This design was run with a modified .lib file in place of the original IHP SG13G2 PDK's. Gate delays, capacitances and power were changed (see the excerpt below), so these are not the results of the original IHP SG13G2. The PDK's .lef, .gds and wire RC files are unchanged.

`src/rtl/xillybus_mem_pkg.sv`:
```
// Shared constants and helpers for the seekable Xillybus memory endpoint.
// Latency: n/a (package only).
// Backpressure: n/a (package only).
package xillybus_mem_pkg;

  // Top-of-memory behaviour selector for the WRAP parameter.
  localparam bit WRAP_ROLL = 1'b1;  // pointer rolls over to 0
  localparam bit WRAP_EOF  = 1'b0;  // pointer rolls to 0 and raises end-of-file

  // Number of words addressed by an ADDR_W-bit pointer.
  function automatic int depth(input int addr_w);
    return 1 << addr_w;
  endfunction

endpackage

```
`src/rtl/xillybus_dpram.sv`:
```
// Read-first true dual-port RAM, DEPTH x DATA_W, with separate read/write enables per port.
// Latency: 1 cycle read on either port; written data is readable the following cycle.
// Backpressure: none; every enabled access completes in the cycle it is presented.
//
// Ports:
//   clk, rst          : clock and synchronous active-high reset (clears read registers,
//                       blocks writes; array contents are never reset)
//   a_re/a_we/a_addr  : port A read enable, write enable, address
//   a_din/a_dout      : port A write data / registered read data
//   b_re/b_we/b_addr  : port B read enable, write enable, address
//   b_din/b_dout      : port B write data / registered read data
// Port A wins when both ports write the same address in one cycle.
module xillybus_dpram
  import xillybus_mem_pkg::*;
#(
  parameter int DATA_W = 8,
  parameter int ADDR_W = 5
) (
  input  logic              clk,
  input  logic              rst,
  input  logic              a_re,
  input  logic              a_we,
  input  logic [ADDR_W-1:0] a_addr,
  input  logic [DATA_W-1:0] a_din,
  output logic [DATA_W-1:0] a_dout,
  input  logic              b_re,
  input  logic              b_we,
  input  logic [ADDR_W-1:0] b_addr,
  input  logic [DATA_W-1:0] b_din,
  output logic [DATA_W-1:0] b_dout
);

  localparam int DEPTH = depth(ADDR_W);

  logic [DATA_W-1:0] mem [DEPTH];

  // Both writes live in one process so the collision rule is explicit:
  // the port A assignment comes last and therefore takes effect.
  always_ff @(posedge clk) begin
    if (!rst) begin
      if (b_we) mem[b_addr] <= b_din;
      if (a_we) mem[a_addr] <= a_din;
    end
  end

  // Non-blocking reads sample the array before this edge's writes land,
  // giving read-first behaviour on both ports.
  always_ff @(posedge clk) begin
    if (rst) begin
      a_dout <= '0;
      b_dout <= '0;
    end else begin
      if (a_re) a_dout <= mem[a_addr];
      if (b_re) b_dout <= mem[b_addr];
    end
  end

endmodule

```
`src/rtl/xillybus_mem_port.sv`:
```
// Seekable Xillybus memory endpoint with an application-side port onto the same RAM.
// Latency: 1 cycle for host and application reads; seeks affect the next access.
// Backpressure: with WRAP=0, empty/eof/full assert once the pointer runs off the top
//               and stay up until a seek or a file-open rising edge; with WRAP=1 never.
//
// Ports:
//   bus_clk, bus_rst                      : clock, synchronous active-high reset
//   user_w_wren/data/full/open            : host write stream
//   user_r_rden/data/empty/eof/open       : host read stream
//   user_addr, user_addr_update           : seek address and one-cycle seek strobe
//   app_en/we/addr/din/dout               : application RAM port
module xillybus_mem_port
  import xillybus_mem_pkg::*;
#(
  parameter int DATA_W = 8,         // 8, 16 or 32
  parameter int ADDR_W = 5,
  parameter bit WRAP   = WRAP_ROLL
) (
  input  logic              bus_clk,
  input  logic              bus_rst,
  input  logic              user_w_wren,
  input  logic [DATA_W-1:0] user_w_data,
  output logic              user_w_full,
  input  logic              user_w_open,
  input  logic              user_r_rden,
  output logic [DATA_W-1:0] user_r_data,
  output logic              user_r_empty,
  output logic              user_r_eof,
  input  logic              user_r_open,
  input  logic [ADDR_W-1:0] user_addr,
  input  logic              user_addr_update,
  input  logic              app_en,
  input  logic              app_we,
  input  logic [ADDR_W-1:0] app_addr,
  input  logic [DATA_W-1:0] app_din,
  output logic [DATA_W-1:0] app_dout
);

  localparam logic [ADDR_W-1:0] TOP_ADDR = ADDR_W'(depth(ADDR_W) - 1);

  logic [ADDR_W-1:0] ptr;
  logic [ADDR_W-1:0] ptr_nxt;
  logic              end_flag;
  logic              end_flag_nxt;
  logic              r_open_q;
  logic              w_open_q;

  logic host_rd;
  logic host_wr;
  logic advance;
  logic open_rise;

  always_comb begin
    host_rd      = user_r_rden && !end_flag;
    host_wr      = user_w_wren && !end_flag;
    advance      = host_rd || host_wr;
    open_rise    = (user_r_open && !r_open_q) || (user_w_open && !w_open_q);
    ptr_nxt      = ptr;
    end_flag_nxt = end_flag;

    if (user_addr_update) begin
      // Seek beats advance; any access this cycle already used the old ptr.
      ptr_nxt      = user_addr;
      end_flag_nxt = 1'b0;
    end else begin
      if (advance) begin
        // Natural ADDR_W-bit overflow takes DEPTH-1 back to 0 in both modes.
        ptr_nxt = ptr + ADDR_W'(1);
      end
      if (open_rise) begin
        end_flag_nxt = 1'b0;
      end else if (advance && (ptr == TOP_ADDR) && (WRAP == WRAP_EOF)) begin
        end_flag_nxt = 1'b1;
      end
    end
  end

  always_ff @(posedge bus_clk) begin
    if (bus_rst) begin
      ptr      <= '0;
      end_flag <= 1'b0;
      r_open_q <= 1'b0;
      w_open_q <= 1'b0;
    end else begin
      ptr      <= ptr_nxt;
      end_flag <= end_flag_nxt;
      r_open_q <= user_r_open;
      w_open_q <= user_w_open;
    end
  end

  // end_flag is itself a register and can never set in roll mode, so the
  // three hold-off flags are registered and constant 0 when WRAP=1.
  assign user_r_empty = end_flag;
  assign user_r_eof   = end_flag;
  assign user_w_full  = end_flag;

  // Host is port A so it wins a same-address write collision.
  xillybus_dpram #(
    .DATA_W (DATA_W),
    .ADDR_W (ADDR_W)
  ) u_ram (
    .clk    (bus_clk),
    .rst    (bus_rst),
    .a_re   (host_rd),
    .a_we   (host_wr),
    .a_addr (ptr),
    .a_din  (user_w_data),
    .a_dout (user_r_data),
    .b_re   (app_en),
    .b_we   (app_en && app_we),
    .b_addr (app_addr),
    .b_din  (app_din),
    .b_dout (app_dout)
  );

endmodule

```
`config.mk`:
```
export PLATFORM = ihp-sg13g2
export DESIGN_NAME = xillybus_mem_port
export DESIGN_NICKNAME = d
export VERILOG_FILES = /design/src/rtl/xillybus_mem_pkg.sv /design/src/rtl/xillybus_dpram.sv /design/src/rtl/xillybus_mem_port.sv
export SDC_FILE = /design/constraint.sdc
export NUM_CORES = 1
export LEC_CHECK = 0
export BUFFER_PORTS_ARGS = -buffer_cell sg13g2_buf_2
export CORE_MARGIN = 20
export CORE_UTILIZATION = 40
export DETAILED_ROUTE_END_ITERATION = 12
export LIB_FILES = /design/modified/sg13g2_stdcell_typ_1p20V_25C.lib
export PLACE_DENSITY_LB_ADDON = 0.12
export SETUP_SLACK_MARGIN = 0.05
export SLEW_MARGIN = 15
export SYNTH_ARGS = -nofsm -noshare
export SYNTH_HDL_FRONTEND = slang
export SYNTH_SLANG_ARGS = --single-unit
```
`constraint.sdc`:
```
create_clock -name bus_clk -period 1.8 [get_ports bus_clk]
set_input_delay 0.54 -clock bus_clk [delete_from_list [all_inputs] [get_ports bus_clk]]
set_output_delay 0.54 -clock bus_clk [all_outputs]
set_load 0.03 [all_outputs]
```
`ihp-sg13g2_excerpts/config.mk`:
```
# Excerpt of ihp-sg13g2/config.mk
# A value set with ?= is a default, which the design's own settings replace.
export DONT_USE_CELLS += \
sg13g2_lgcp_1 \
sg13g2_sighold \
sg13g2_slgcp_1 \
sg13g2_dfrbp_2
export IO_PLACER_V ?= Metal2
export IO_PLACER_H ?= Metal3
export CORE_MARGIN ?= 17.5
export PLACE_DENSITY ?= 0.65
export MIN_ROUTING_LAYER    ?= Metal2
export MAX_ROUTING_LAYER    ?= Metal5
```
`ihp-sg13g2_excerpts/tech.lef`:
```
# Excerpt of ihp-sg13g2/lef/sg13g2_tech.lef
LAYER Metal2
  TYPE ROUTING ;
  DIRECTION VERTICAL ;
  PITCH 0.48 ;
  WIDTH 0.20 ;
END Metal2
LAYER Metal3
  TYPE ROUTING ;
  DIRECTION HORIZONTAL ;
  PITCH 0.42 ;
  WIDTH 0.20 ;
END Metal3
LAYER Metal4
  TYPE ROUTING ;
  DIRECTION VERTICAL ;
  PITCH 0.48 ;
  WIDTH 0.20 ;
END Metal4
LAYER Metal5
  TYPE ROUTING ;
  DIRECTION HORIZONTAL ;
  PITCH 0.42 ;
  WIDTH 0.20 ;
END Metal5
# Excerpt of ihp-sg13g2/lef/sg13g2_stdcell.lef
SITE CoreSite
  CLASS CORE ;
  SIZE 0.48 BY 3.78 ;
END CoreSite
```
`ihp-sg13g2_excerpts/setRC.tcl`:
```
# Excerpt of ihp-sg13g2/setRC.tcl
# kohm/um and pF/um, for estimates until the routed wires are extracted.
set_layer_rc -layer Metal2 -resistance 2.53519E-03 -capacitance 1.69121E-04
set_layer_rc -layer Metal3 -resistance 1.54329E-03 -capacitance 1.82832E-04
set_layer_rc -layer Metal4 -resistance 6.31424E-04 -capacitance 1.66454E-04
set_layer_rc -layer Metal5 -resistance 6.84051E-04 -capacitance 8.57431E-05
set_wire_rc -signal -resistance 2.07259E-03 -capacitance 1.73072E-04
set_wire_rc -clock -resistance 2.48603E-03 -capacitance 1.44812E-04
```
`ihp-sg13g2_excerpts/modified/cells.lib`:
```
/* modified .lib (not the original values) */
/* Excerpt of the modified library that the flow read. Cells: for some kinds of gate, the type with
   the most total area after synthesis of run 1. It also covers part of the worst setup path after
   synthesis of run 1. Delay tables are given for some arcs of that path, cut to the rows and
   columns near its slews and loads. Where several tables fit an arc's edges, the slowest sets its
   delay; tables that set no delay on this path are left out. The other tables are samples, cut to
   their first index points. Everything else is left out. */
/* /design/modified/sg13g2_stdcell_typ_1p20V_25C.lib (modified) */
library (sg13g2_stdcell_typ_1p20V_25C) {
  delay_model : table_lookup;
  capacitive_load_unit (1,pf);
  leakage_power_unit : "1pW";
  time_unit : "1ns";
  voltage_unit : "1V";
  input_threshold_pct_fall : 50;
  input_threshold_pct_rise : 50;
  nom_voltage : 1.2;
  output_threshold_pct_fall : 50;
  output_threshold_pct_rise : 50;
  slew_lower_threshold_pct_fall : 20;
  slew_lower_threshold_pct_rise : 20;
  slew_upper_threshold_pct_fall : 80;
  slew_upper_threshold_pct_rise : 80;
  power_lut_template (POWER_7x7ds1) {
    variable_1 : input_transition_time;
    variable_2 : total_output_net_capacitance;
  }
  lu_table_template (TIMING_DELAY_7x7ds1) {
    variable_1 : input_net_transition;
    variable_2 : total_output_net_capacitance;
  }
  power_lut_template (passive_POWER_7x1ds1) {
    variable_1 : input_transition_time;
  }
  cell (sg13g2_a22oi_1) {
    area : 10.8486;
    cell_leakage_power : 59.712;
    pin (Y) {
      direction : "output";
      function : "!((A1*A2)+(B1*B2))";
      timing () {
        related_pin : "A1";
        timing_sense : negative_unate;
        timing_type : combinational;
        cell_rise (TIMING_DELAY_7x7ds1) {
          index_1 ("0.0186, 0.0966");
          index_2 ("0.001, 0.0234");
          values ( \
            "0.0573198, 0.196683", \
            "0.0869497, 0.231987" \
          );
        }
      }
    }
    pin (A1) {
      direction : "input";
      capacitance : 0.00344501;
    }
    pin (A2) {
      direction : "input";
      capacitance : 0.00343622;
    }
    pin (B1) {
      direction : "input";
      capacitance : 0.00337204;
    }
    pin (B2) {
      direction : "input";
      capacitance : 0.00334708;
    }
  }
  cell (sg13g2_and2_1) {
    area : 9.072;
    cell_leakage_power : 63.3006;
    pin (X) {
      direction : "output";
      function : "(A*B)";
      timing () {
        related_pin : "A";
        timing_sense : positive_unate;
        timing_type : combinational;
        cell_rise (TIMING_DELAY_7x7ds1) {
          index_1 ("0.0186, 0.0966, 0.174");
          index_2 ("0.001, 0.0234, 0.039");
          values ( \
            "0.0503861, 0.102662, 0.135877", \
            "0.0748503, 0.127866, 0.161023", \
            "0.0909044, 0.144548, 0.177876" \
          );
        }
      }
    }
    pin (A) {
      direction : "input";
      capacitance : 0.00261884;
    }
    pin (B) {
      direction : "input";
      capacitance : 0.0026122;
    }
  }
  cell (sg13g2_buf_16) {
    area : 45.36;
    pin (X) {
      direction : "output";
      function : "A";
      timing () {
        related_pin : "A";
        timing_sense : positive_unate;
        timing_type : combinational;
        cell_fall (TIMING_DELAY_7x7ds1) {
          index_1 ("0.0186, 0.0966");
          index_2 ("0.001, 0.3744, 0.624");
          values ( \
            "0.068804, 0.14122, 0.18019", \
            "0.109171, 0.182998, 0.221872" \
          );
        }
      }
    }
    pin (A) {
      direction : "input";
      capacitance : 0.0236994;
    }
  }
  cell (sg13g2_buf_4) {
    area : 14.5152;
    cell_leakage_power : 145.062;
    pin (X) {
      direction : "output";
      function : "A";
      timing () {
        related_pin : "A";
        timing_sense : positive_unate;
        timing_type : combinational;
        cell_rise (TIMING_DELAY_7x7ds1) {
          index_1 ("0.0186, 0.0966");
          index_2 ("0.001, 0.0936");
          values ( \
            "0.0772403, 0.159654", \
            "0.122693, 0.206396" \
          );
        }
        cell_fall (TIMING_DELAY_7x7ds1) {
          index_1 ("0.0186, 0.0966");
          index_2 ("0.001, 0.0936");
          values ( \
            "0.0680646, 0.138044", \
            "0.108831, 0.17991" \
          );
        }
      }
      internal_power () {
        related_pin : "A";
        rise_power (POWER_7x7ds1) {
          index_1 ("0.0186, 0.0966, 0.174");
          index_2 ("0.001, 0.0936, 0.156");
          values ( \
            "0.014889, 0.0163589, 0.0164759", \
            "0.0146708, 0.015696, 0.0159493", \
            "0.0148999, 0.0154863, 0.0156438" \
          );
        }
      }
    }
    pin (A) {
      direction : "input";
      capacitance : 0.00514599;
    }
  }
  cell (sg13g2_dfrbpq_1) {
    area : 48.9888;
    cell_leakage_power : 265.468;
    pin (Q) {
      direction : "output";
      function : "IQ";
      timing () {
        related_pin : "CLK";
        timing_sense : non_unate;
        timing_type : rising_edge;
        cell_rise (TIMING_DELAY_7x7ds1) {
          index_1 ("0.0186, 0.0966, 0.174");
          index_2 ("0.001, 0.0234");
          values ( \
            "0.190701, 0.270298", \
            "0.236537, 0.316836", \
            "0.267853, 0.348005" \
          );
        }
      }
    }
    pin (CLK) {
      direction : "input";
      capacitance : 0.00271429;
      internal_power () {
        rise_power (passive_POWER_7x1ds1) {
          index_1 ("0.0186, 0.0966, 0.174");
          values ( \
            "0.00662808, 0.0063963, 0.00641214" \
          );
        }
      }
    }
    pin (D) {
      direction : "input";
      capacitance : 0.00139123;
    }
    pin (RESET_B) {
      direction : "input";
      capacitance : 0.00498493;
    }
    ff (IQ,IQN) {
      clear : "RESET_B'";
      clocked_on : "CLK";
      next_state : "D";
    }
  }
  cell (sg13g2_inv_1) {
    area : 5.4432;
    cell_leakage_power : 23.3112;
    pin (Y) {
      direction : "output";
      function : "!(A)";
      timing () {
        related_pin : "A";
        timing_sense : negative_unate;
        timing_type : combinational;
        cell_rise (TIMING_DELAY_7x7ds1) {
          index_1 ("0.0186, 0.0966");
          index_2 ("0.001, 0.0234, 0.039");
          values ( \
            "0.013984, 0.0577299, 0.0871332", \
            "0.0270867, 0.0866177, 0.117193" \
          );
        }
      }
    }
    pin (A) {
      direction : "input";
      capacitance : 0.00283878;
    }
  }
  cell (sg13g2_mux2_1) {
    area : 18.144;
    cell_leakage_power : 167.511;
    pin (X) {
      direction : "output";
      function : "(!S*A0)+(S*A1)";
      timing () {
        related_pin : "A0";
        timing_sense : positive_unate;
        timing_type : combinational;
        cell_fall (TIMING_DELAY_7x7ds1) {
          index_1 ("0.0186, 0.0966");
          index_2 ("0.001, 0.0234");
          values ( \
            "0.121482, 0.21452", \
            "0.160979, 0.25538" \
          );
        }
      }
      timing () {
        related_pin : "S";
        timing_sense : negative_unate;
        timing_type : combinational;
        when : "(A0 * !A1)";
        cell_fall (TIMING_DELAY_7x7ds1) {
          index_1 ("0.0186, 0.0966");
          index_2 ("0.001, 0.0234, 0.039");
          values ( \
            "0.173259, 0.255855, 0.301014", \
            "0.21499, 0.297496, 0.342807" \
          );
        }
      }
      internal_power () {
        related_pin : "S";
        rise_power (POWER_7x7ds1) {
          index_1 ("0.0186, 0.0966");
          index_2 ("0.001, 0.0234");
          values ( \
            "0.00789679, 0.00822791", \
            "0.00781732, 0.00813166" \
          );
        }
      }
    }
    pin (A0) {
      direction : "input";
      capacitance : 0.00255811;
    }
    pin (A1) {
      direction : "input";
      capacitance : 0.00265384;
    }
    pin (S) {
      direction : "input";
      capacitance : 0.00464629;
    }
  }
  cell (sg13g2_nand2_1) {
    area : 7.2576;
    cell_leakage_power : 48.7474;
    pin (Y) {
      direction : "output";
      function : "!(A*B)";
    }
    pin (A) {
      direction : "input";
      capacitance : 0.00265506;
    }
    pin (B) {
      direction : "input";
      capacitance : 0.00273987;
    }
  }
  cell (sg13g2_nand2_2) {
    area : 10.8864;
    pin (Y) {
      direction : "output";
      function : "!(A*B)";
      timing () {
        related_pin : "B";
        timing_sense : negative_unate;
        timing_type : combinational;
        cell_fall (TIMING_DELAY_7x7ds1) {
          index_1 ("0.0186, 0.0966");
          index_2 ("0.001, 0.0468");
          values ( \
            "0.0432663, 0.171809", \
            "0.0739886, 0.219497" \
          );
        }
      }
    }
    pin (A) {
      direction : "input";
      capacitance : 0.00514429;
    }
    pin (B) {
      direction : "input";
      capacitance : 0.00525608;
    }
  }
  cell (sg13g2_nor2_1) {
    area : 7.2576;
    cell_leakage_power : 61.3634;
    pin (Y) {
      direction : "output";
      function : "!(A+B)";
    }
    pin (A) {
      direction : "input";
      capacitance : 0.00349678;
    }
    pin (B) {
      direction : "input";
      capacitance : 0.00335692;
    }
  }
  cell (sg13g2_nor2_2) {
    area : 10.8864;
    pin (Y) {
      direction : "output";
      function : "!(A+B)";
      timing () {
        related_pin : "A";
        timing_sense : negative_unate;
        timing_type : combinational;
        cell_rise (TIMING_DELAY_7x7ds1) {
          index_1 ("0.0186, 0.0966, 0.174");
          index_2 ("0.001, 0.0234, 0.039");
          values ( \
            "0.0386067, 0.104079, 0.148529", \
            "0.0614735, 0.13416, 0.17939", \
            "0.0730986, 0.157515, 0.205383" \
          );
        }
      }
    }
    pin (A) {
      direction : "input";
      capacitance : 0.00667382;
    }
    pin (B) {
      direction : "input";
      capacitance : 0.00644497;
    }
  }
  cell (sg13g2_o21ai_1) {
    area : 9.072;
    cell_leakage_power : 56.988;
    pin (Y) {
      direction : "output";
      function : "!((A1+A2)*B1)";
      timing () {
        related_pin : "A1";
        timing_sense : negative_unate;
        timing_type : combinational;
        cell_rise (TIMING_DELAY_7x7ds1) {
          index_1 ("0.0186, 0.0966, 0.174");
          index_2 ("0.001, 0.0234");
          values ( \
            "0.070852, 0.237045", \
            "0.101069, 0.271394", \
            "0.120717, 0.300791" \
          );
        }
      }
    }
    pin (A1) {
      direction : "input";
      capacitance : 0.00428187;
    }
    pin (A2) {
      direction : "input";
      capacitance : 0.00424256;
    }
    pin (B1) {
      direction : "input";
      capacitance : 0.00407623;
    }
  }
  cell (sg13g2_or2_1) {
    area : 9.072;
    cell_leakage_power : 79.2775;
    pin (X) {
      direction : "output";
      function : "(A+B)";
      timing () {
        related_pin : "A";
        timing_sense : positive_unate;
        timing_type : combinational;
        cell_rise (TIMING_DELAY_7x7ds1) {
          index_1 ("0.0186, 0.0966, 0.174");
          index_2 ("0.001, 0.0234, 0.039");
          values ( \
            "0.0383294, 0.0831919, 0.112726", \
            "0.0636007, 0.108819, 0.13839", \
            "0.079898, 0.125708, 0.15525" \
          );
        }
      }
    }
    pin (A) {
      direction : "input";
      capacitance : 0.00237;
    }
    pin (B) {
      direction : "input";
      capacitance : 0.00220524;
    }
  }
  cell (sg13g2_tiehi) {
    area : 7.2576;
    cell_leakage_power : 22.6458;
    pin (L_HI) {
      direction : "output";
      function : "1";
    }
  }
  cell (sg13g2_xnor2_1) {
    area : 14.5152;
    cell_leakage_power : 77.9068;
    pin (Y) {
      direction : "output";
      function : "!(A^B)";
      timing () {
        related_pin : "A";
        timing_sense : non_unate;
        timing_type : combinational;
        cell_rise (TIMING_DELAY_7x7ds1) {
          index_1 ("0.0186, 0.0966");
          index_2 ("0.001, 0.0234");
          values ( \
            "0.0407971, 0.139811", \
            "0.0614534, 0.163937" \
          );
        }
      }
    }
    pin (A) {
      direction : "input";
      capacitance : 0.00567801;
    }
    pin (B) {
      direction : "input";
      capacitance : 0.00513919;
    }
  }
}
```
Results with the modified .lib:
---- After elaboration in Yosys (flattened, before gate mapping) ----
Memories as Yosys holds them, arrays and structs flattened. A register that Yosys moved wholly into a read port is not among the register bits.
Cells that the tools add are included.
storage, ports and cells
  register bits ........................... 5
  bits in writable memories ............... 256
  output and inout bits ................... 19
  memories ................................ 1
memory list
  name       words  bits a word  read ports  clocked after Yosys merged registers in  write ports  line                  text
  u_ram.mem  32     8            2           2                                        2            xillybus_dpram.sv:35  logic [DATA_W-1:0] mem [DEPTH];
operators by class
  add/subtract/negate cells ............... 1
  multiplexer cells ....................... 8
  reductions and logical operators ........ 3
operators by type and width
  kind                                                            number
  5-bit two-way mux                                               2
  1-bit two-way mux                                               6
  5-bit by 1-bit adder with 5-bit output (second input constant)  1
  2-bit nonzero test                                              1
  1-bit logical AND                                               1
  1-bit logical OR                                                1

---- Depth between registers and ports, before layout ----
Gate-level depths: netlist of run 1.
  depth in word-level cells ............... 4
  depth in mapped cells ................... 10
  mapped depth without buffers ............ 6

---- Modules after synthesis ----
Synthesis of run 1 repeated with hierarchy kept, for this count alone.
second synthesis, totals
  cells, all modules ...................... 1518
  area total of the unflattened synthesis .. 33648.9 um^2
modules (own cells, without submodules)
  module             instances  cells each  area an instance (um^2)
  xillybus_dpram     1          1482        33117.3
  xillybus_mem_port  1          36          531.6

---- Least setup slack after synthesis of run 1 ----
No wires, ideal clock.
  kind .................................... input to register
  start ................................... in bus_rst
  end ..................................... mem u_ram.mem[21][1]
  setup time .............................. 0.153 ns
  arrival ................................. 1.666 ns
  data required time ...................... 1.647 ns
  slack ................................... -0.019 ns
  stages on the path ...................... 10
  path through ............................ buf_16 -> nand3b_1 -> buf_4 -> nor2_2 -> nand2_2 -> buf_4 -> nor2_2 -> buf_4 -> mux2_1 -> mux2_1
RTL lines
  what                line                     text
  start: declaration  xillybus_mem_port.sv:20  input logic bus_rst,
  end: declaration    xillybus_dpram.sv:35

---- The excerpt's cells in the synthesized netlist of run 1 ----
cells by type
  cell type                      number  area (um^2)
  dfrbpq_1                       277     13569.9
  mux2_1                         608     11031.6
  buf_4                          46      667.7
  a22oi_1                        44      477.3
  nor2_1                         53      384.7
  o21ai_1                        34      308.4
  nand2_1                        35      254.0
  nor2_2                         23      250.4
  and2_1                         19      172.4
  nand2_2                        10      108.9
  xnor2_1                        4       58.1
  inv_1                          9       49.0
  buf_16                         1       45.4
  or2_1                          4       36.3
  tiehi                          1       7.3
  types not in the excerpt (19)  405     6455.6
  total                          1573    33876.8

---- Worst setup path after synthesis of run 1, arc by arc ----
No wires, ideal clock.
launch
  kind .................................... input to register
  input arrival ........................... 0.5400 ns
arc by arc
  cell type  arc       edge in and out  input transition (ns)  fanout  output load (pF)  arc delay (ns)  arrival at the output (ns)
  buf_16     A to X    fall to fall     0.0000                 7       0.0252            0.0638          0.6038
  nand3b_1   A_N to Y  fall to fall     0.0219                 1       0.0049            0.1312          0.7350
  buf_4      A to X    fall to fall     0.0881                 4       0.0243            0.1222          0.8572
  nor2_2     B to Y    fall to rise     0.0386                 4       0.0167            0.0847          0.9420
  nand2_2    B to Y    rise to fall     0.0864                 1       0.0049            0.0823          1.0242
  buf_4      A to X    fall to fall     0.0456                 6       0.0399            0.1118          1.1360
  nor2_2     A to Y    fall to rise     0.0494                 1       0.0054            0.0610          1.1970
  buf_4      A to X    rise to rise     0.0578                 8       0.0375            0.1329          1.3298
  mux2_1     S to X    rise to fall     0.0599                 1       0.0025            0.2010          1.5308
  mux2_1     A0 to X   fall to fall     0.0427                 1       0.0014            0.1354          1.6662
at the end point
  arrival ................................. 1.6662 ns
  data required time ...................... 1.6473 ns
  slack ................................... -0.0189 ns

Results with the modified .lib:
==> metrics.cfg, run 1 <==
[run_status]
status=complete, no violations

[yosys]
ys_top_cells_by_count=608 x mux2_1, 277 x dfrbpq_1, 83 x mux4_1, 71 x buf_2, 69 x buf_1
synth_most_common_cell=mux2_1
synth_seq_cells=277
synthCells=1573
ys_seq_area_share_pct=40.1
synth_top_area_cell=dfrbpq_1
yosysWarnings=1
netlist.area_leader.share_pct=40.1
ys.flop_type=dfrbpq_1
syn_avg_cell_area_um2=21.5
synth.area.top_cells=dfrbpq_1 40%, mux2_1 33%, mux4_1 9.3%
synth_cell_types=34
synth_area_um2=33900

[setup_path]
worstRegToRegCells=7
timing.reg2reg.setup_slack_ns=0.04
cp_slowest_stage_delay_ns=0.30
cp.depth=7
critPathRequiredTime_ns=1.99
cp_num_buf_inv=2
crit_arrival_ns=1.95
rr_endpoint=u_ram.a_dout[1]$_SDFFE_PP0P_
worstSetupStartpointType=register
critPathTopFamily=compound AO/OA/AOI/OAI gates
crit_top_cell=a21oi_2
worstPathMaxFanout=6
crit_type=reg2reg
cp-end-kind=register
crit_chain=buf_8, buf_1, mux2_1, a22oi_1, nand4_1, a21oi_2, a21oi_2
slowest_stage=dfrbpq_2
rr_startpoint=ptr[1]$_SDFFE_PP0P_

[sta]
max_slew.worst_pin.slew_ns=0.342
fin_hold_ws_ns=0.395
period_needed_ns=1.76
setup_viol=0
drv_fanout=0
max_freq_mhz=569
worst_slack_ns=0.0417
min_period_over_period_pct=97.7
hold_viol_final=0
drv_slew=0
skew_ns=0.0153
rsz0062_at_grt=true
max-slew-margin-rel_pct=86.4
setup_tns_ns=0

[pwr]
power_density_nw_per_um2=379
p_comb_share_pct=21.7
p_sw_mw=4.56
p_int_mw=10.9
pwr-share-clk_pct=36.3
p_leak_nw=1240
switching_share_pct=29.5
pwr-share-seq_pct=42.0
vdd_drop_max_uv=4880

[drt]
viasPerCell=6.69
drc=0
wire_per_inst_um=45.8
ant_nets=0
drt_wl_total_um=95100
firstDrtPassIters=4
drtIter0Drc=879
wl_metal4_um=2790
vias=13900
wl_metal3_um=44600
metal2_length_um=47500

[placed_design]
dpl_cell_area_um2=37900
gp_congestion=0.541
dpl.hpwl_um=74400
dp.cells=2016
portBuffers=48
place_ws_ns=-0.513

[floorplan]
tap-cell-count=0
die_h_um=331
rows=76
ios=54
die_x_um=331
initial_core_util_pct=40.6
core_area_um2=83400
die-area_um2=110000

[grt]
grt_pass1_vias=14600
antenna_found_initial=0
grt-ovfl-total=0
grt_first_pass_wirelength_um=132000
grt_max_degree=9
grtUsageTotal_pct=11.3

[clock_network]
cts-root-buf=buf_16
numCtsBuffers=44
clkSinkCount=277
htreeDepth=3
clock_latency_ns=0.35
cts_tree=done
path_clk_slew_ns=0.03
clock_path_buffers=3
cts.hold.buffers_added=0

[final_layout]
fillers=4699
fin_cells=2076
drive_gt1_share_pct=16.9
finalNetCount=2107
area_delta_synth_final_pct=20.1
final_cell_area_um2=40700
diodes=0

[min_path]
holdPathStages=2
holdCritStartpoint=u_ram.a_dout[3]$_SDFFE_PP0P_
worstHoldPathType=reg2reg
hold_end=u_ram.a_dout[3]$_SDFFE_PP0P_

[job]
cap_viol_max_count=0

==> worst max path at each step <==
stage,start,end,slack (ns)
2_1_floorplan,bus_rst,u_ram.mem[21][1]$_DFFE_PP_,-0.005
3_3_place_gp,app_addr[1],u_ram.b_dout[1]$_SDFFE_PP0P_,-0.49
3_5_place_dp,app_addr[1],u_ram.b_dout[1]$_SDFFE_PP0P_,-0.51
4_1_cts,ptr[1]$_SDFFE_PP0P_,u_ram.a_dout[1]$_SDFFE_PP0P_,0.02
5_1_grt,ptr[1]$_SDFFE_PP0P_,u_ram.a_dout[0]$_SDFFE_PP0P_,-0.03
6_report,ptr[1]$_SDFFE_PP0P_,u_ram.a_dout[1]$_SDFFE_PP0P_,0.04
==> metrics by stage <==
step	utilization (%)	total power, mW
global route	48.8	16.0
finish	48.8	15.4
floorplan	-	8.46
CTS	48.2	15.3
global placement	45.4	9.67
detailed placement	45.4	9.72
==> what timing repair did <==
item,4_1_cts,5_1_grt
setup buffers,0,11
pin swaps,7,26
cloned,0,0
setup endpoints to repair,131,193
resized for setup,19,45
==> placed cells by master, fill, tap and decap left out, types with 11 or more instances in the layout <==
cell and count:
nand4_1 13, and2_1 19, a221oi_1 13, buf_8 80, dfrbpq_1 275, nor3_1 11, nand2_1 27, nor2_2 32
buf_4 43, a22oi_1 44, buf_16 55, nand3_1 22, nor2_1 44, a21oi_1 41, buf_2 99, nand2b_1 12
o21ai_1 34, buf_1 159, tiehi 277, mux4_1 83, nor2b_1 19, nand2_2 18, mux2_1 608
==> tightest hold or removal path: cells and delay by family (launching register included) <==
family	cells	cell delay (ns)
AOI/OAI and AO/OA	1	0.10
and+or+nand+nor	1	0.03
DFF	1	0.22
==> layout make-up <==
cell class	instances	area [µm²]	share of cell area (%)
tie	280	2030	4.99
multi-input combinational	1071	17900	44.1
timing repair buffer	387	4840	11.9
sequential	277	13600	33.4
inverter	11	65.3	0.161
clock inverter	1	10.9	0.0268
clock buffer	49	2220	5.46
==> sequential cells by signal, indices dropped and copies added, names as in the netlist <==
register      flops
ptr               5
u_ram.a_dout      8
u_ram.b_dout      8
u_ram.mem       256
==> per-layer routing <==
layer | vias to the layer above | global-route usage, % | part of all wire, %
Metal5 | - | 0.0315 | 0.21
Metal3 | 374 | 19.1 | 47
Metal2 | 6708 | 26.5 | 50
Metal1 | 6790 | - | -
Metal4 | 17 | 0.113 | 2.9
==> cell families after synthesis <==
logic type	after synthesis	share of synthesized area (%)
buf+inv	223	7.41
flops	277	40.1
mux	691	41.9
xor+xnor	4	0.171
simple gates	240	6.33
compound gates	136	4.09
other cells	2	0.0428
==> power groups by stage <==
stage / logic, mW / registers, mW / clock network (mW)
floorplan: 2.22 / 6.25 / 0
global placement: 3.18 / 6.49 / 0
detailed placement: 3.21 / 6.51 / 0
CTS: 3.26 / 6.47 / 5.61
global route: 3.56 / 6.57 / 5.83
finish: 3.35 / 6.47 / 5.60
Power figures use the tool's default switching activity.
==> run 2: changes to the inputs <==
- BUFFER_PORTS_ARGS: -buffer_cell sg13g2_buf_2 -> -buffer_cell sg13g2_buf_4
- clock period: 1.8 -> 2.05 ns (I/O delays scaled with it)
Results with the modified .lib:
==> metrics.cfg, run 2 (same netlist as run 1, synthesis figures left out) <==
[run_status]
status=complete, no violations

[setup_path]
cp-end-kind=register
worstSetupStartpointType=input port
worstPathMaxFanout=8
critPathTopFamily=buffers and inverters
crit_arrival_ns=2.17
crit_type=in2reg
cp_num_buf_inv=5
critPathRequiredTime_ns=2.23
slowest_stage=mux4_1
cp_slowest_stage_delay_ns=0.36
crit_chain=buf_4, buf_8, buf_4, buf_8, buf_2, mux4_1, nand2_1, nand3_1, nor3_1, a21oi_1

[final_layout]
final_cell_area_um2=40000
area_delta_synth_final_pct=18.0
utilization_pct=47.9
largestRegisters=u_ram.mem (256), u_ram.a_dout (8), u_ram.b_dout (8)
max_flop_register=u_ram.mem
finalNetCount=2073
diodes=0
largest_reg_flops=256
final_cell_mix=608 x mux2_1, 277 x tiehi, 276 x dfrbpq_1, 145 x buf_1, 84 x buf_4
drive_gt1_share_pct=14.6
fillers=4679
layout_commonest_cell=mux2_1

[sta]
period_needed_ns=1.99
skew_ns=0.0113
drv_fanout=0
hold_viol_final=0
max-slew-margin-rel_pct=85.7
fin_hold_ws_ns=0.401
max_slew.worst_pin.slew_ns=0.359
worst_slack_ns=0.0578
rsz0062_at_grt=false
max_freq_mhz=502
drv_slew=0
setup_viol=0
min_period_over_period_pct=97.2

[drt]
ant_nets=0
drt_wl_total_um=95300
wl_metal3_um=44600
viasPerCell=6.69
drtIter0Drc=759
wire_per_inst_um=46.7
wl_metal4_um=2880
metal2_length_um=47100
firstDrtPassIters=5
highest_layer=Metal5
vias=13700
drc=0

[job]
cap_viol_max_count=0

[placed_design]
dpl_cell_area_um2=37700
portBuffers=48
place_ws_ns=-0.691
gp_congestion=0.535
dpl.hpwl_um=74800

[grt]
grtUsageTotal_pct=11.3
grt-ovfl-total=0
antenna_found_initial=0
grt_pass1_vias=14400
grt_first_pass_wirelength_um=131000
grt_max_degree=9

[clock_network]
postCtsSetupBuffers=0
clock_path_buffers=3
cts-root-buf=buf_16
clkSinkCount=277
path_clk_slew_ns=0.03
numCtsBuffers=44
cts.hold.buffers_added=0
cts_tree=done
htreeDepth=3
clock_latency_ns=0.34

[pwr]
power_density_nw_per_um2=337
vdd_drop_max_uv=12500
finalPower_mw=13.5
p_leak_nw=1250

[floorplan]
ios=54
die_x_um=331
core_area_um2=83400
rows=76
die-area_um2=110000
die_h_um=331
tap-cell-count=0
initial_core_util_pct=40.6

[min_path]
worstHoldPathType=reg2reg

run 2: cell count changes in the layout (fill, tap and decap cells not counted), moves of 6 or more:
cell / before / now
buf_4: 43 / 84
buf_16: 55 / 49
buf_1: 159 / 145
buf_2: 99 / 64
nor2_2: 32 / 23
nor2_1: 44 / 53
buf_8: 80 / 60
nand2_1: 27 / 35
nand2_2: 18 / 10
run 2: report_power, final:
group / internal [mW] / switching (mW)
combinational: 1.46 / 1.41
clock: 2.88 / 2.06
sequential: 5.16 / 0.512
run 2: area by class of cell:
class                      instances  area (µm²)  share of cell area [%]
timing repair buffer             353        4270                    10.7
sequential                       277       13600                    34.0
multi-input combinational       1071       17800                    44.5
clock buffer                      49        2220                    5.56
inverter                          11        63.5                   0.159
clock inverter                     1        10.9                  0.0272
tie                              280        2030                    5.08
run 2: worst register-to-register path: cells and delay by family (launching register included):
| kind | cells | stage delay, ns |
|---|---|---|
| compound gates | 3 | 0.50 |
| buf+inv | 2 | 0.33 |
| flops | 1 | 0.28 |
| mux | 1 | 0.38 |
| simple gates | 1 | 0.26 |
run 2: final timing paths:
kind,from,end,slack (ns),depth (start not counted)
max,app_addr[1],u_ram.b_dout[7]$_SDFFE_PP0P_,0.06,10
min,u_ram.b_dout[1]$_SDFFE_PP0P_,u_ram.b_dout[1]$_SDFFE_PP0P_,0.40,2
max reg2reg,ptr[1]$_SDFFE_PP0P_,u_ram.a_dout[6]$_SDFFE_PP0P_,0.16,7
min reg2reg,u_ram.b_dout[1]$_SDFFE_PP0P_,u_ram.b_dout[1]$_SDFFE_PP0P_,0.40,2
run 2: per-layer routing:
layer	GRT usage (%)	vias to the layer above
Metal1	-	6727
Metal2	26.2	6558
Metal3	19.1	364
Metal4	0.132	21
Metal5	0.252	-
run 2: metrics by stage:
step / setup TNS [ns] / cells
finish: 0 / 2042
global placement: -19.36 / 1991
CTS: 0 / 2042
floorplan: 0 / 1851
global route: 0 / 2042
detailed placement: -46.02 / 1992
run 2: what timing repair did:
item	4_1_cts	5_1_grt
setup endpoints to repair	56	5
pin swaps	1	1
resized for setup	4	4
==> run 3: changes to the inputs <==
- BUFFER_PORTS_ARGS: -buffer_cell sg13g2_buf_4 -> unset
- DONT_BUFFER_PORTS: unset -> 1
- MAX_ROUTING_LAYER: unset -> Metal4
Results with the modified .lib:
==> metrics.cfg, run 3 (same netlist as run 1, synthesis figures left out) <==
[run_status]
status=complete, no violations

[setup_path]
worstSetupStartpointType=register
rr_endpoint=u_ram.mem[23][6]$_DFFE_PP_
worstRegToRegCells=6
timing.reg2reg.setup_slack_ns=0.19
worstPathMaxFanout=8
crit_type=reg2reg
crit_arrival_ns=2.05
cp-end-kind=register
critPathRequiredTime_ns=2.24
rr_startpoint=ptr[1]$_SDFFE_PP0P_

[final_layout]
max_flop_register=u_ram.mem
largestRegisters=u_ram.mem (256), u_ram.a_dout (8), u_ram.b_dout (8)
drive_gt1_share_pct=9.86
final_cell_mix=608 x mux2_1, 277 x tiehi, 276 x dfrbpq_1, 83 x mux4_1, 55 x buf_1
final_cell_area_um2=37600
finalNetCount=1867
largest_reg_flops=256
diodes=0
area_delta_synth_final_pct=10.9
layout_commonest_cell=mux2_1

[floorplan]
die_x_um=331
core_area_um2=83400
die-area_um2=110000
ios=54
rows=76
die_h_um=331
tap-cell-count=0
initial_core_util_pct=40.6

[grt]
grtUsageTotal_pct=15.2
grt_first_pass_wirelength_um=129000
grt-ovfl-total=0
antenna_found_initial=0
grt_pass1_vias=13800
grt_max_degree=93

[sta]
period_needed_ns=1.86
rsz0062_at_grt=false
max_freq_mhz=537
max-slew-margin-rel_pct=86.1
drv_fanout=0
setup_viol=0
max_slew.worst_pin.slew_ns=0.347
setup_tns_ns=0
hold_viol_final=0
skew_ns=0.0106
min_period_over_period_pct=90.8
drv_slew=0

[drt]
firstDrtPassIters=4
viasPerCell=7.08
ant_nets=0
wire_per_inst_um=50.5
metal2_length_um=46000
drt_wl_total_um=92800
drtIter0Drc=887
wl_metal4_um=3220
vias=13000
wl_metal3_um=43500
drc=0

[pwr]
power_density_nw_per_um2=349
vdd_drop_max_uv=7660
p_leak_nw=1290

[clock_network]
clkSinkCount=277
cts_tree=done
postCtsSetupBuffers=0
path_clk_slew_ns=0.03
clock_latency_ns=0.34
htreeDepth=3
cts-root-buf=buf_16
clock_path_buffers=3
numCtsBuffers=44

[job]
cap_viol_max_count=0

[min_path]
holdPathStages=1
worstHoldPathType=in2reg
hold_end=ptr[0]$_SDFFE_PP0P_
holdCritStartpoint=bus_rst

[placed_design]
portBuffers=0
dpl_cell_area_um2=35300
gp_congestion=0.716
dpl.hpwl_um=65600

## run 3: cell count changes in the layout (fill, tap and decap cells not counted)
cell	before	now
nor3_2	4	2
buf_2	64	39
buf_8	60	39
nor3_1	12	14
buf_1	145	55
buf_4	84	14
## run 3: layout make-up
cell class | instances | area, µm²
multi-input cells | 1071 | 17800
inverters | 11 | 63.5
fillers | 4802 | 45900
clock buffers | 49 | 2220
flip-flops and latches | 277 | 13600
tie cells | 280 | 2030
clock inverters | 1 | 10.9
repair buffers | 147 | 1880
## run 3: worst max path at each step
stage / from / to / slack, ns / cells after the start
after floorplan: bus_rst / u_ram.mem[21][0]$_DFFE_PP_ / 0.16 / 10
after global placement: app_addr[1] / u_ram.b_dout[3]$_SDFFE_PP0P_ / -0.01 / 6
after detailed placement: app_en / u_ram.mem[29][5]$_DFFE_PP_ / -0.05 / 8
after CTS: ptr[1]$_SDFFE_PP0P_ / u_ram.a_dout[3]$_SDFFE_PP0P_ / 0.19 / 7
after global routing: ptr[1]$_SDFFE_PP0P_ / u_ram.a_dout[3]$_SDFFE_PP0P_ / 0.1 / 7
final: ptr[1]$_SDFFE_PP0P_ / u_ram.mem[23][6]$_DFFE_PP_ / 0.19 / 6
## run 3: power breakdown
part / switching, mW / total [mW] / internal, mW
sequential: 0.541 / 5.70 / 5.16
combinational: 1.12 / 2.48 / 1.36
clock: 2.04 / 4.92 / 2.88
## run 3: through the flow
stage	util [%]	std cells	total power [mW]	hold WS (ns)	setup slack [ns]
floorplan	-	1851	7.43	0.469	0.156
global placement	42.3	1786	8.12	0.510	-0.0130
detailed placement	42.3	1786	8.16	0.512	-0.0533
CTS	45.0	1836	13.1	0.278	0.191
global route	45.0	1836	13.6	0.276	0.0965
finish	45.0	1836	13.1	0.336	0.189
## run 3: repair_timing
| action | 4_1_cts | 5_1_grt |
|---|---|---|
| hold buffers | 0 | 0 |
| endpoints found under the setup margin | 19 | 0 |
| gates resized for setup | 1 | 0 |
## run 3: layer usage
layer   global-route usage, %  up-vias  share of wire (%)
Metal1                      -     6284                  -
Metal2                   26.0     6362                 50
Metal3                   18.5      354                 47
Metal4                  0.234        0                3.5
Metal5                      -        -                  0
## run 3: critical path, cell delays in order, from the launching register on
cell and delay [ns]:
dfrbpq_2 0.37, buf_1 0.21, nand2_1 0.19, or2_1 0.20, nor3_1 0.13, buf_1 0.33
mux2_1 0.29
